File: src/rtl/fft_stage_sequencer.sv
// Stage/butterfly sequencer for an in-place radix-2 DIT FFT of 2^LOG2N points.
// For each butterfly it fetches the twiddle (real, then imaginary) from the shared
// registered ROM, then issues one command to the datapath over valid/ready.
// Between stages it waits for the datapath to drain, and it pulses done at the end.
module fft_stage_sequencer #(
  parameter int unsigned LOG2N = 4,
  parameter int unsigned TW_W  = 16
) (
  input  logic             clk,
  input  logic             rst,
  input  logic             start,
  output logic             busy,
  output logic             done,
  output logic             tw_real_imag,
  output logic [3:0]       tw_num,
  input  logic [TW_W-1:0]  tw_val,
  output logic             bfly_valid,
  input  logic             bfly_ready,
  output logic [LOG2N-1:0] bfly_addr_a,
  output logic [LOG2N-1:0] bfly_addr_b,
  output logic [TW_W-1:0]  bfly_tw_re,
  output logic [TW_W-1:0]  bfly_tw_im,
  output logic [1:0]       stage,
  input  logic             bfly_idle
);

  localparam logic [3:0] BLast = 4'((1 << (LOG2N - 1)) - 1);
  localparam logic [1:0] SLast = 2'(LOG2N - 1);

  typedef enum logic [2:0] {
    StIdle,
    StTre,
    StTim,
    StTcap,
    StIssue,
    StDrain,
    StDone
  } state_e;

  state_e            state_q, state_d;
  logic [1:0]        s_q, s_d;
  logic [3:0]        b_q, b_d;
  logic              ri_q, ri_d;
  logic [3:0]        tw_num_q, tw_num_d;
  logic [LOG2N-1:0]  addr_a_q, addr_a_d;
  logic [LOG2N-1:0]  addr_b_q, addr_b_d;
  logic [TW_W-1:0]   tw_re_q, tw_re_d;
  logic [TW_W-1:0]   tw_im_q, tw_im_d;

  // Position of butterfly b inside its group at stage s.
  function automatic logic [31:0] pos_of(input logic [1:0] s, input logic [3:0] b);
    return 32'(b) & ((32'd1 << s) - 32'd1);
  endfunction

  function automatic logic [31:0] addr_a_of(input logic [1:0] s, input logic [3:0] b);
    return ((32'(b) >> s) << (32'(s) + 32'd1)) + pos_of(s, b);
  endfunction

  // Twiddle index into the 16-entry ROM; ROM is always indexed for N=16.
  function automatic logic [3:0] tw_of(input logic [1:0] s, input logic [3:0] b);
    return 4'(pos_of(s, b) << (32'd3 - 32'(s)));
  endfunction

  // Next-state and datapath register loads.
  always_comb begin
    state_d  = state_q;
    s_d      = s_q;
    b_d      = b_q;
    ri_d     = ri_q;
    tw_num_d = tw_num_q;
    addr_a_d = addr_a_q;
    addr_b_d = addr_b_q;
    tw_re_d  = tw_re_q;
    tw_im_d  = tw_im_q;
    unique case (state_q)
      StIdle: begin
        if (start) begin
          state_d  = StTre;
          s_d      = 2'd0;
          b_d      = 4'd0;
          ri_d     = 1'b0;
          tw_num_d = 4'd0;
        end
      end
      StTre: begin
        state_d = StTim;
        ri_d    = 1'b1;
      end
      StTim: begin
        // ROM output now carries the real part requested in TRE.
        tw_re_d = tw_val;
        state_d = StTcap;
      end
      StTcap: begin
        tw_im_d  = tw_val;
        addr_a_d = LOG2N'(addr_a_of(s_q, b_q));
        addr_b_d = LOG2N'(addr_a_of(s_q, b_q) + (32'd1 << s_q));
        state_d  = StIssue;
      end
      StIssue: begin
        if (bfly_ready) begin
          if (b_q == BLast) begin
            b_d     = 4'd0;
            state_d = StDrain;
          end else begin
            b_d      = b_q + 4'd1;
            ri_d     = 1'b0;
            tw_num_d = tw_of(s_q, b_q + 4'd1);
            state_d  = StTre;
          end
        end
      end
      StDrain: begin
        if (bfly_idle) begin
          if (s_q == SLast) begin
            state_d = StDone;
          end else begin
            s_d      = s_q + 2'd1;
            ri_d     = 1'b0;
            tw_num_d = tw_of(s_q + 2'd1, 4'd0);
            state_d  = StTre;
          end
        end
      end
      StDone: begin
        state_d = StIdle;
      end
      default: begin
        state_d = StIdle;
      end
    endcase
  end

  // State and datapath registers with synchronous reset.
  always_ff @(posedge clk) begin
    if (rst) begin
      state_q  <= StIdle;
      s_q      <= 2'd0;
      b_q      <= 4'd0;
      ri_q     <= 1'b0;
      tw_num_q <= 4'd0;
      addr_a_q <= '0;
      addr_b_q <= '0;
      tw_re_q  <= '0;
      tw_im_q  <= '0;
    end else begin
      state_q  <= state_d;
      s_q      <= s_d;
      b_q      <= b_d;
      ri_q     <= ri_d;
      tw_num_q <= tw_num_d;
      addr_a_q <= addr_a_d;
      addr_b_q <= addr_b_d;
      tw_re_q  <= tw_re_d;
      tw_im_q  <= tw_im_d;
    end
  end

  // Output decode.
  always_comb begin
    busy         = (state_q != StIdle);
    done         = (state_q == StDone);
    bfly_valid   = (state_q == StIssue);
    tw_real_imag = ri_q;
    tw_num       = tw_num_q;
    bfly_addr_a  = addr_a_q;
    bfly_addr_b  = addr_b_q;
    bfly_tw_re   = tw_re_q;
    bfly_tw_im   = tw_im_q;
    stage        = s_q;
  end

endmodule

File: config.mk
export PLATFORM = ihp-sg13g2
export DESIGN_NAME = fft_stage_sequencer
export DESIGN_NICKNAME = d
export VERILOG_FILES = /design/src/rtl/fft_stage_sequencer.sv
export SDC_FILE = /design/constraint.sdc
export NUM_CORES = 1
export LEC_CHECK = 0
export ABC_CLOCK_PERIOD_IN_PS = 1850
export BUFFER_PORTS_ARGS = -buffer_cell sg13g2_buf_2
export CAP_MARGIN = 40
export CORE_MARGIN = 20
export CORE_UTILIZATION = 45
export DETAILED_ROUTE_END_ITERATION = 10
export GPL_TIMING_DRIVEN = 0
export PLACE_DENSITY = 0.68
export RECOVER_POWER = 25
export SLEW_MARGIN = 25
export SYNTH_ARGS = -nofsm -noshare
export SYNTH_HDL_FRONTEND = slang
export SYNTH_SLANG_ARGS = --single-unit
File: constraint.sdc
create_clock -name clk -period 1.85 [get_ports clk]
set_input_delay 0.37 -clock clk [delete_from_list [all_inputs] [get_ports clk]]
set_output_delay 0.37 -clock clk [all_outputs]
set_load 0.005 [all_outputs]
==> impl_metrics.yaml, run 1 <==
outcome:
  status: "finished, final reports clean"
power_and_ir_drop:
  power.density_mw_per_mm2: 404
  irDropWorstVdd_mv: 3.84
  leakagePower_nw: 272
worst_setup_path:
  crit_chain: "buf_16, buf_1, nor2b_1, and2_1, buf_2, buf_2, buf_1, nand2_1, a21oi_1"
  crit_buf_inv: 5
  r2r-start: "state_q[0]"
  crit_path_max_fanout: 8
  cp_slowest_cell: "dfrbpq_1"
  r2r_slack_ns: 0.33
  setup.worst_path.start: "state_q[0]"
  worstSetupPathType: "flop to flop"
  cp_data_required_time_ns: 1.95
  r2r_cells: 9
  critical-path-top-delay-family: "buffers and inverters"
  cp.arrival_ns: 1.62
  crit_path_max_incr_delay_ns: 0.23
  r2r_end: "bfly_tw_im[2]"
  crit_path_end_kind: "flop"
  crit_path_start_kind: "flop"
cells_and_area:
  layout_commonest_cell: "nand2_1"
  multi_input_area_sq_mm: 0.00185
  fillCellCount: 590
  fin_nets: 469
  regArea_sq_mm: 0.00260
  area_growth_pct: 26.1
  drive_above_1_share_pct: 14.5
  layout_common_cells: "nand2_1 (79), buf_1 (57), dfrbpq_1 (53), tiehi (53), a21oi_1 (52)"
  diodes: 0
  design_area_sq_mm: 0.00597
detailed_routing:
  wl_um: 10600
  wl_per_cell_um: 23.6
  drc: 0
  vias: 2382
  ant_nets: 0
  dr.first_iter.drc_count: 125
  viasPerCell: 5.31
  first_pass_iters: 4
synthesis:
  syn_area_sq_mm: 0.00473
  yosysWarningCount: 1
  synth_cell_types: 30
  synth-seq-cells: 53
  ys_seq_area_share_pct: 54.9
  syn_area_per_cell_sq_um: 15.9
  synthCells: 298
floorplanning:
  initial_core_util_pct: 47.1
  die_x_um: 143
  pin_count: 71
  core.rowCount: 26
  die_h_um: 143
  core_sq_mm: 0.0100
  die_area_sq_mm: 0.0203
  taps: 0
grt:
  grt_start_max_net_pins: 9
  grt_usage_pct: 7.24
  overflow: 0
  grt_pass1_wl_um: 16000
  grt_pass1_vias: 2407
  antenna_found_initial: 0
hold_path:
  hp-class: "flop to flop"
  holdPathStages: 2
  whs_endpoint: "bfly_tw_re[7]"
  hp-start: "bfly_tw_re[7]"
clock_tree:
  clock_sinks: 53
  postCtsSetupBuffers: 0
  insertion_delay_ns: 0.23
  cts_resized: 0
  cts_hold_buffers: 0
  clk_path_buf_depth: 2
  clkTransAtPathRegs_ns: 0.05
  cts_buffers: 9
  cts_tree: "done"
  root_buffer: "buf_4"
  cts-htree-levels: 3
sta:
  fin_ws_ns: 0.334
  period_share_pct: 81.9
  max_clock_freq_mhz: 660
  drv_fanout: 0
  final-setup-viol-count: 0
  fin_skew_ns: 0.00752
  fin_crit_ns: 1.52
  hold_viol: 0
  max_slew_margin_pct: 87.5
  setup_tns_ns: 0
  rsz0062_at_grt: "no"
  slew_viol_final: 0
  max_slew.worst_pin.slew_ns: 0.312
placed_design:
  dp.final_hpwl_um: 8550
  dpl_worst_slack_ns: 0.374
  place.port_buffers: 69
  place_area_sq_mm: 0.00587
  place_congestion: 0.487
flow_run:
  cap_violations: 0
[synthesized netlist by cell type]
cell / count / area (sq um)
o21ai_1: 11 / 99.8
a22oi_1: 2 / 21.7
nor2_1: 17 / 123
buf_2: 7 / 63.5
mux2_1: 3 / 54.4
and3_1: 1 / 12.7
nand3_1: 6 / 54.4
buf_4: 1 / 14.5
nor2_2: 1 / 10.9
tielo: 1 / 7.26
a21oi_1: 52 / 472
or4_1: 1 / 14.5
a221oi_1: 2 / 29.0
nor4_2: 1 / 21.8
nand2b_1: 6 / 54.4
tiehi: 1 / 7.26
buf_1: 14 / 102
nand4_1: 1 / 10.9
xnor2_1: 1 / 14.5
or3_1: 1 / 12.7
nor4_1: 1 / 10.9
buf_16: 1 / 45.4
nand2_1: 79 / 573
nand3b_1: 4 / 50.8
mux2_2: 1 / 20.0
inv_1: 8 / 43.5
nor2b_1: 4 / 36.3
and2_1: 6 / 54.4
dfrbpq_1: 53 / 2600
nor3_1: 11 / 99.8
[worst max path at each step]
stage | slack [ns] | to | depth (start not counted)
2_1_floorplan | 0.70 | tw_num[0] | 5
3_3_place_gp | 0.43 | tw_num[0] | 6
3_5_place_dp | 0.37 | bfly_tw_im[2] | 9
4_1_cts | 0.35 | bfly_tw_im[6] | 9
5_1_grt | 0.21 | bfly_tw_im[2] | 9
6_report | 0.33 | bfly_tw_im[2] | 9
[worst register-to-register path, stage by stage, from the launching register on]
cell,delay [ns]
dfrbpq_1,0.23
buf_16,0.09
buf_1,0.16
nor2b_1,0.17
and2_1,0.11
buf_2,0.12
buf_2,0.12
buf_1,0.21
nand2_1,0.10
a21oi_1,0.07
[power breakdown]
| part | switching (mW) | internal (mW) |
|---|---|---|
| registers | 0.0195 | 1.62 |
| clock network | 0.247 | 0.185 |
| logic | 0.200 | 0.139 |
[routing by layer]
layer / vias up / track usage [%] / routed length [um]
Metal5: - / 0 / 0
Metal3: 37 / 11.9 / 4910
Metal4: 0 / 0 / 186
Metal1: 1278 / - / -
Metal2: 1067 / 17.7 / 5500
[flip-flops by register name, summed over array words and instances, names as in the netlist]
signal and count:
tw_num 3, stage 2, bfly_addr_b 4, tw_real_imag 1
bfly_tw_re 16, state_q 3, bfly_tw_im 16, bfly_addr_a 4
b_q 4
[per-stage QoR]
step | hold slack [ns] | std cells | power (mW) | util, %
3_3_place_gp | 0.285 | 419 | 1.99 | 57.1
6_report | 0.299 | 449 | 2.41 | 59.4
5_1_grt | 0.283 | 449 | 2.51 | 59.4
4_1_cts | 0.294 | 449 | 2.43 | 59.8
3_5_place_dp | 0.288 | 437 | 2.01 | 58.4
2_1_floorplan | 0.269 | 350 | 1.87 | -
[final cells by class]
cell class / instances / share of cell area, %
tie: 54 / 6.57
timing repair buffer: 87 / 11.9
clock buffer: 9 / 2.19
buffer: 23 / 3.77
clock inverter: 3 / 0.274
inverter: 8 / 0.730
sequential: 53 / 43.5
multi-input combinational: 212 / 31.0
[cell families after synthesis]
logic type	count (synthesis)	synth area share (%)
compound gates	67	13.2
xor+xnor	1	0.307
buf+inv	31	5.67
flops	53	54.9
mux	4	1.57
other cells	2	0.307
simple gates	140	24.1
(Power assumes the default switching activity.)
==> inputs of run 2 (changes only) <==
--- a/config.mk
+++ b/config.mk
@@ -5,7 +5,7 @@
 export SDC_FILE = /design/constraint.sdc
 export NUM_CORES = 1
 export LEC_CHECK = 0
-export ABC_CLOCK_PERIOD_IN_PS = 1850
+export ABC_CLOCK_PERIOD_IN_PS = 1530
 export BUFFER_PORTS_ARGS = -buffer_cell sg13g2_buf_2
 export CAP_MARGIN = 40
 export CORE_MARGIN = 20
==> constraint.sdc (replaced) <==
create_clock -name clk -period 1.53 [get_ports clk]
set_input_delay 0.306 -clock clk [delete_from_list [all_inputs] [get_ports clk]]
set_output_delay 0.306 -clock clk [all_outputs]
set_load 0.005 [all_outputs]
==> impl_metrics.yaml, run 2 (same netlist as run 1, synthesis figures left out) <==
outcome:
  status: "finished, final reports clean"
worst_setup_path:
  cp.arrival_ns: 1.50
  critical-path-top-delay-family: "buffers and inverters"
  cp_data_required_time_ns: 1.64
  worstSetupPathType: "flop to flop"
  crit_path_max_fanout: 8
  crit_path_end_kind: "flop"
  crit_top_cell: "buf_2"
  crit_buf_inv: 5
  cp_slowest_cell: "dfrbpq_1"
  crit_chain: "buf_16, buf_2, nor2b_1, and2_1, buf_2, buf_2, buf_2, o21ai_1, nor2_1"
  crit_path_max_incr_delay_ns: 0.23
  crit_path_start_kind: "flop"
clock_tree:
  cts-htree-levels: 3
  root_buffer: "buf_4"
  clock_sinks: 53
  cts_tree: "done"
  clkTransAtPathRegs_ns: 0.05
  insertion_delay_ns: 0.23
  cts_buffers: 9
  postCtsSetupBuffers: 0
  clk_path_buf_depth: 2
cells_and_area:
  regArea_sq_mm: 0.00260
  fin_nets: 469
  multi_input_area_sq_mm: 0.00186
  area_growth_pct: 26.4
  instances_no_fill: 449
  layout_common_cells: "nand2_1 (78), buf_2 (55), buf_1 (53), dfrbpq_1 (53), tiehi (53)"
  layout_commonest_cell: "nand2_1"
  fillCellCount: 589
  diodes: 0
  drive_above_1_share_pct: 15.8
sta:
  final-setup-viol-count: 0
  fin_crit_ns: 1.39
  max_slew_margin_pct: 87.5
  setup_tns_ns: 0
  max_clock_freq_mhz: 718
  max_slew.worst_pin.slew_ns: 0.312
  rsz0062_at_grt: "no"
  period_share_pct: 91.0
  drv_fanout: 0
  fin_skew_ns: 0.00637
  slew_viol_final: 0
  hold_viol: 0
grt:
  antenna_found_initial: 0
  grt_pass1_wl_um: 16000
  grt_start_max_net_pins: 9
  overflow: 0
  grt_usage_pct: 7.24
  grt_pass1_vias: 2407
detailed_routing:
  ant_nets: 0
  vias: 2391
  drc: 0
  dr.first_iter.drc_count: 149
  wl_um: 10600
  viasPerCell: 5.33
  first_pass_iters: 4
  wl_per_cell_um: 23.7
placed_design:
  place.port_buffers: 69
  place_congestion: 0.487
  dp.final_hpwl_um: 8550
  placed_cells: 437
floorplanning:
  pin_count: 71
  core_sq_mm: 0.0100
  taps: 0
  die_area_sq_mm: 0.0203
  initial_core_util_pct: 47.1
  die_x_um: 143
  core.rowCount: 26
  die_h_um: 143
flow_run:
  cap_violations: 0
hold_path:
  hp-class: "primary input to flop"
power_and_ir_drop:
  irDropWorstVdd_mv: 4.63
  power.density_mw_per_mm2: 488
  leakagePower_nw: 271
  power_mw: 2.92
==> run 2: changes by cell type in the layout (fill, tap and decap cells not counted) <==
cell     before  now
nand2_2       0    1
buf_2        51   55
inv_1        11   10
inv_2         0    1
nand2_1      79   78
buf_1        57   53
==> run 2: worst paths after layout <==
path | cells after the start | slack [ns] | to | from
max | 9 | 0.14 | bfly_addr_a[2] | state_q[0]
min | 3 | 0.25 | bfly_tw_im[3] | tw_val[3]
max reg2reg | 9 | 0.14 | bfly_addr_a[2] | state_q[0]
min reg2reg | 2 | 0.30 | bfly_tw_re[7] | bfly_tw_re[7]
==> run 2: per-layer routing <==
metal | wire, um | up-vias | track usage (%) | part of all wire [%]
Metal2 | 5470 | 1080 | 17.7 | 51
Metal3 | 4960 | 33 | 11.9 | 47
Metal5 | 0 | - | 0 | 0
Metal4 | 197 | 0 | 0 | 1.9
Metal1 | - | 1278 | - | -
==> run 2: through the flow <==
step | util [%] | setup slack [ns] | hold slack (ns) | cell area [sq um]
floorplan | - | 0.440 | 0.269 | 5110
global placement | 57.1 | 0.172 | 0.285 | 5740
detailed placement | 58.4 | 0.0542 | 0.288 | 5870
CTS | 59.8 | 0.0303 | 0.230 | 6010
global route | 59.5 | 0.0165 | 0.219 | 5980
finish | 59.5 | 0.138 | 0.248 | 5980
==> run 2: worst register-to-register path: cells and delay by family (launching register included) <==
kind,cells,stage delay [ns]
compound gates,1,0.08
simple gates,3,0.34
flops,1,0.23
buf+inv,5,0.62
==> run 2: layout make-up <==
cell class / instances / area share, %
buffer: 23 / 3.76
clock buffer: 9 / 2.18
clock inverter: 3 / 0.273
inverter: 8 / 0.758
multi-input combinational: 212 / 31.0
sequential: 53 / 43.4
tie: 54 / 6.55
timing repair buffer: 87 / 12.0
==> run 2: power by group <==
group          internal, mW  switching (mW)  total [mW]
registers              1.96          0.0238        1.99
clock network         0.223           0.297       0.521
logic                 0.171           0.244       0.415
==> run 2: timing repair <==
action | 4_1_cts | 5_1_grt
gates resized for setup | 0 | 6
hold buffers | 0 | 0
endpoints found under the setup margin | 0 | 31
==> inputs of run 3 (changes only) <==
--- a/config.mk
+++ b/config.mk
@@ -7,11 +7,12 @@
 export LEC_CHECK = 0
 export ABC_CLOCK_PERIOD_IN_PS = 1530
 export BUFFER_PORTS_ARGS = -buffer_cell sg13g2_buf_2
-export CAP_MARGIN = 40
+export CAP_MARGIN = 25
 export CORE_MARGIN = 20
 export CORE_UTILIZATION = 45
 export DETAILED_ROUTE_END_ITERATION = 10
 export GPL_TIMING_DRIVEN = 0
+export MAX_ROUTING_LAYER = Metal4
 export PLACE_DENSITY = 0.68
 export RECOVER_POWER = 25
 export SLEW_MARGIN = 25
==> impl_metrics.yaml, run 3 (same netlist as run 1, synthesis figures left out) <==
outcome:
  status: "finished, final reports clean"
worst_setup_path:
  crit_path_start_kind: "flop"
  r2r_end: "bfly_tw_im[2]"
  crit_path_max_incr_delay_ns: 0.20
  cp_data_required_time_ns: 1.22
  r2r_cells: 9
  crit_path_max_fanout: 8
  crit_path_end_kind: "primary output"
  crit_chain: "buf_4, buf_1, and2_1, buf_1, buf_2"
  cp_slowest_cell: "dfrbpq_1"
  r2r-start: "state_q[0]"
  crit_top_cell: "buf_1"
  crit_buf_inv: 4
  critical-path-top-delay-family: "buffers and inverters"
  worstSetupPathType: "flop to primary output"
  r2r_slack_ns: 0.14
  cp.arrival_ns: 1.10
hold_path:
  holdPathStages: 3
  whs_endpoint: "bfly_tw_im[4]"
  hp-start: "tw_val[4]"
  hp-class: "primary input to flop"
sta:
  setup_tns_ns: 0
  max_slew.worst_pin.slew_ns: 0.313
  hold_viol: 0
  final-setup-viol-count: 0
  max_slew_margin_pct: 87.5
  max_clock_freq_mhz: 712
  slew_viol_final: 0
  fin_skew_ns: 0.00841
  drv_fanout: 0
  holdWs_ns: 0.245
  rsz0062_at_grt: "no"
  fin_crit_ns: 1.41
  period_share_pct: 91.8
clock_tree:
  postCtsSetupBuffers: 0
  cts_tree: "done"
  clk_path_buf_depth: 2
  cts_buffers: 9
  clock_sinks: 53
  cts_hold_buffers: 0
  cts-htree-levels: 3
  root_buffer: "buf_4"
  insertion_delay_ns: 0.24
  clkTransAtPathRegs_ns: 0.05
grt:
  busiest_layer: "Metal2"
  grt_usage_pct: 10.1
  grt_pass1_vias: 2425
  use_metal2_pct: 18.0
  antenna_found_initial: 0
  overflow: 0
  grt_start_max_net_pins: 9
  grt_pass1_wl_um: 16000
  use_metal3_pct: 11.6
  use_metal4_pct: 0
cells_and_area:
  area_growth_pct: 26.4
  drive_above_1_share_pct: 15.8
  layout_common_cells: "nand2_1 (78), buf_2 (55), buf_1 (53), dfrbpq_1 (53), tiehi (53)"
  fin_nets: 469
  post-route-util_pct: 59.5
  diodes: 0
  layout_commonest_cell: "nand2_1"
placed_design:
  dp.final_hpwl_um: 8550
  place.port_buffers: 69
  place_congestion: 0.600
detailed_routing:
  wl_per_cell_um: 23.6
  drc: 0
  dr.first_iter.drc_count: 160
  first_pass_iters: 4
  viasPerCell: 5.31
  wl_um: 10600
  vias: 2385
  ant_nets: 0
floorplanning:
  core_sq_mm: 0.0100
  taps: 0
  die_h_um: 143
  pin_count: 71
  die_area_sq_mm: 0.0203
  die_x_um: 143
  core.rowCount: 26
  initial_core_util_pct: 47.1
power_and_ir_drop:
  irDropWorstVdd_mv: 4.65
  power.density_mw_per_mm2: 489
  leakagePower_nw: 271
flow_run:
  cap_violations: 0
-- run 3: cell counts in the layout (fill, tap and decap cells not counted) --
No cell type changed its count.
-- run 3: worst min-delay path, delay by kind of cell --
kind                   cells  cell delay [ns]
buffers and inverters      1             0.06
AND/OR/NAND/NOR            1             0.03
AO/OA/AOI/OAI              1             0.05
-- run 3: power by group --
group | switching (mW) | total (mW) | internal (mW)
clock | 0.302 | 0.525 | 0.223
combinational | 0.244 | 0.415 | 0.171
sequential | 0.0236 | 1.98 | 1.96
total | 0.570 | 2.93 | 2.36
-- run 3: worst max-delay path by stage --
stage / start / end / slack (ns) / cells past startpoint
4_1_cts: state_q[0] / bfly_tw_im[6] / 0.03 / 9
3_3_place_gp: start / tw_num[0] / 0.17 / 6
5_1_grt: state_q[2] / bfly_tw_re[9] / 0.02 / 8
2_1_floorplan: start / tw_num[0] / 0.44 / 5
3_5_place_dp: state_q[0] / bfly_tw_im[2] / 0.05 / 9
6_report: state_q[2] / bfly_valid / 0.12 / 5
-- run 3: layout make-up --
type	count	area (sq um)
Buffer	23	225
Tie cell	54	392
Fill cell	589	4070
Inverter	8	45.4
Multi-Input combinational cell	212	1860
Clock inverter	3	16.3
Timing Repair Buffer	87	719
Clock buffer	9	131
Sequential cell	53	2600
-- run 3: metrics by stage --
step	worst slack (ns)	total power, mW	instances	area [sq um]
floorplan	0.440	2.26	350	5110
detailed placement	0.0542	2.43	437	5870
CTS	0.0303	2.94	449	6010
finish	0.125	2.93	449	5980
global route	0.0177	3.04	449	5980
global placement	0.172	2.40	419	5740
-- run 3: what timing repair did --
action | 4_1_cts | 5_1_grt
hold endpoints to repair | 0 | 0
setup endpoints to repair | 0 | 29
resized for setup | 0 | 6
-- run 3: routing by layer --
metal   up-vias  wire length (um)
Metal1     1275                 -
Metal2     1070              5470
Metal3       40              4940
Metal4        0               181
Metal5        -                 0
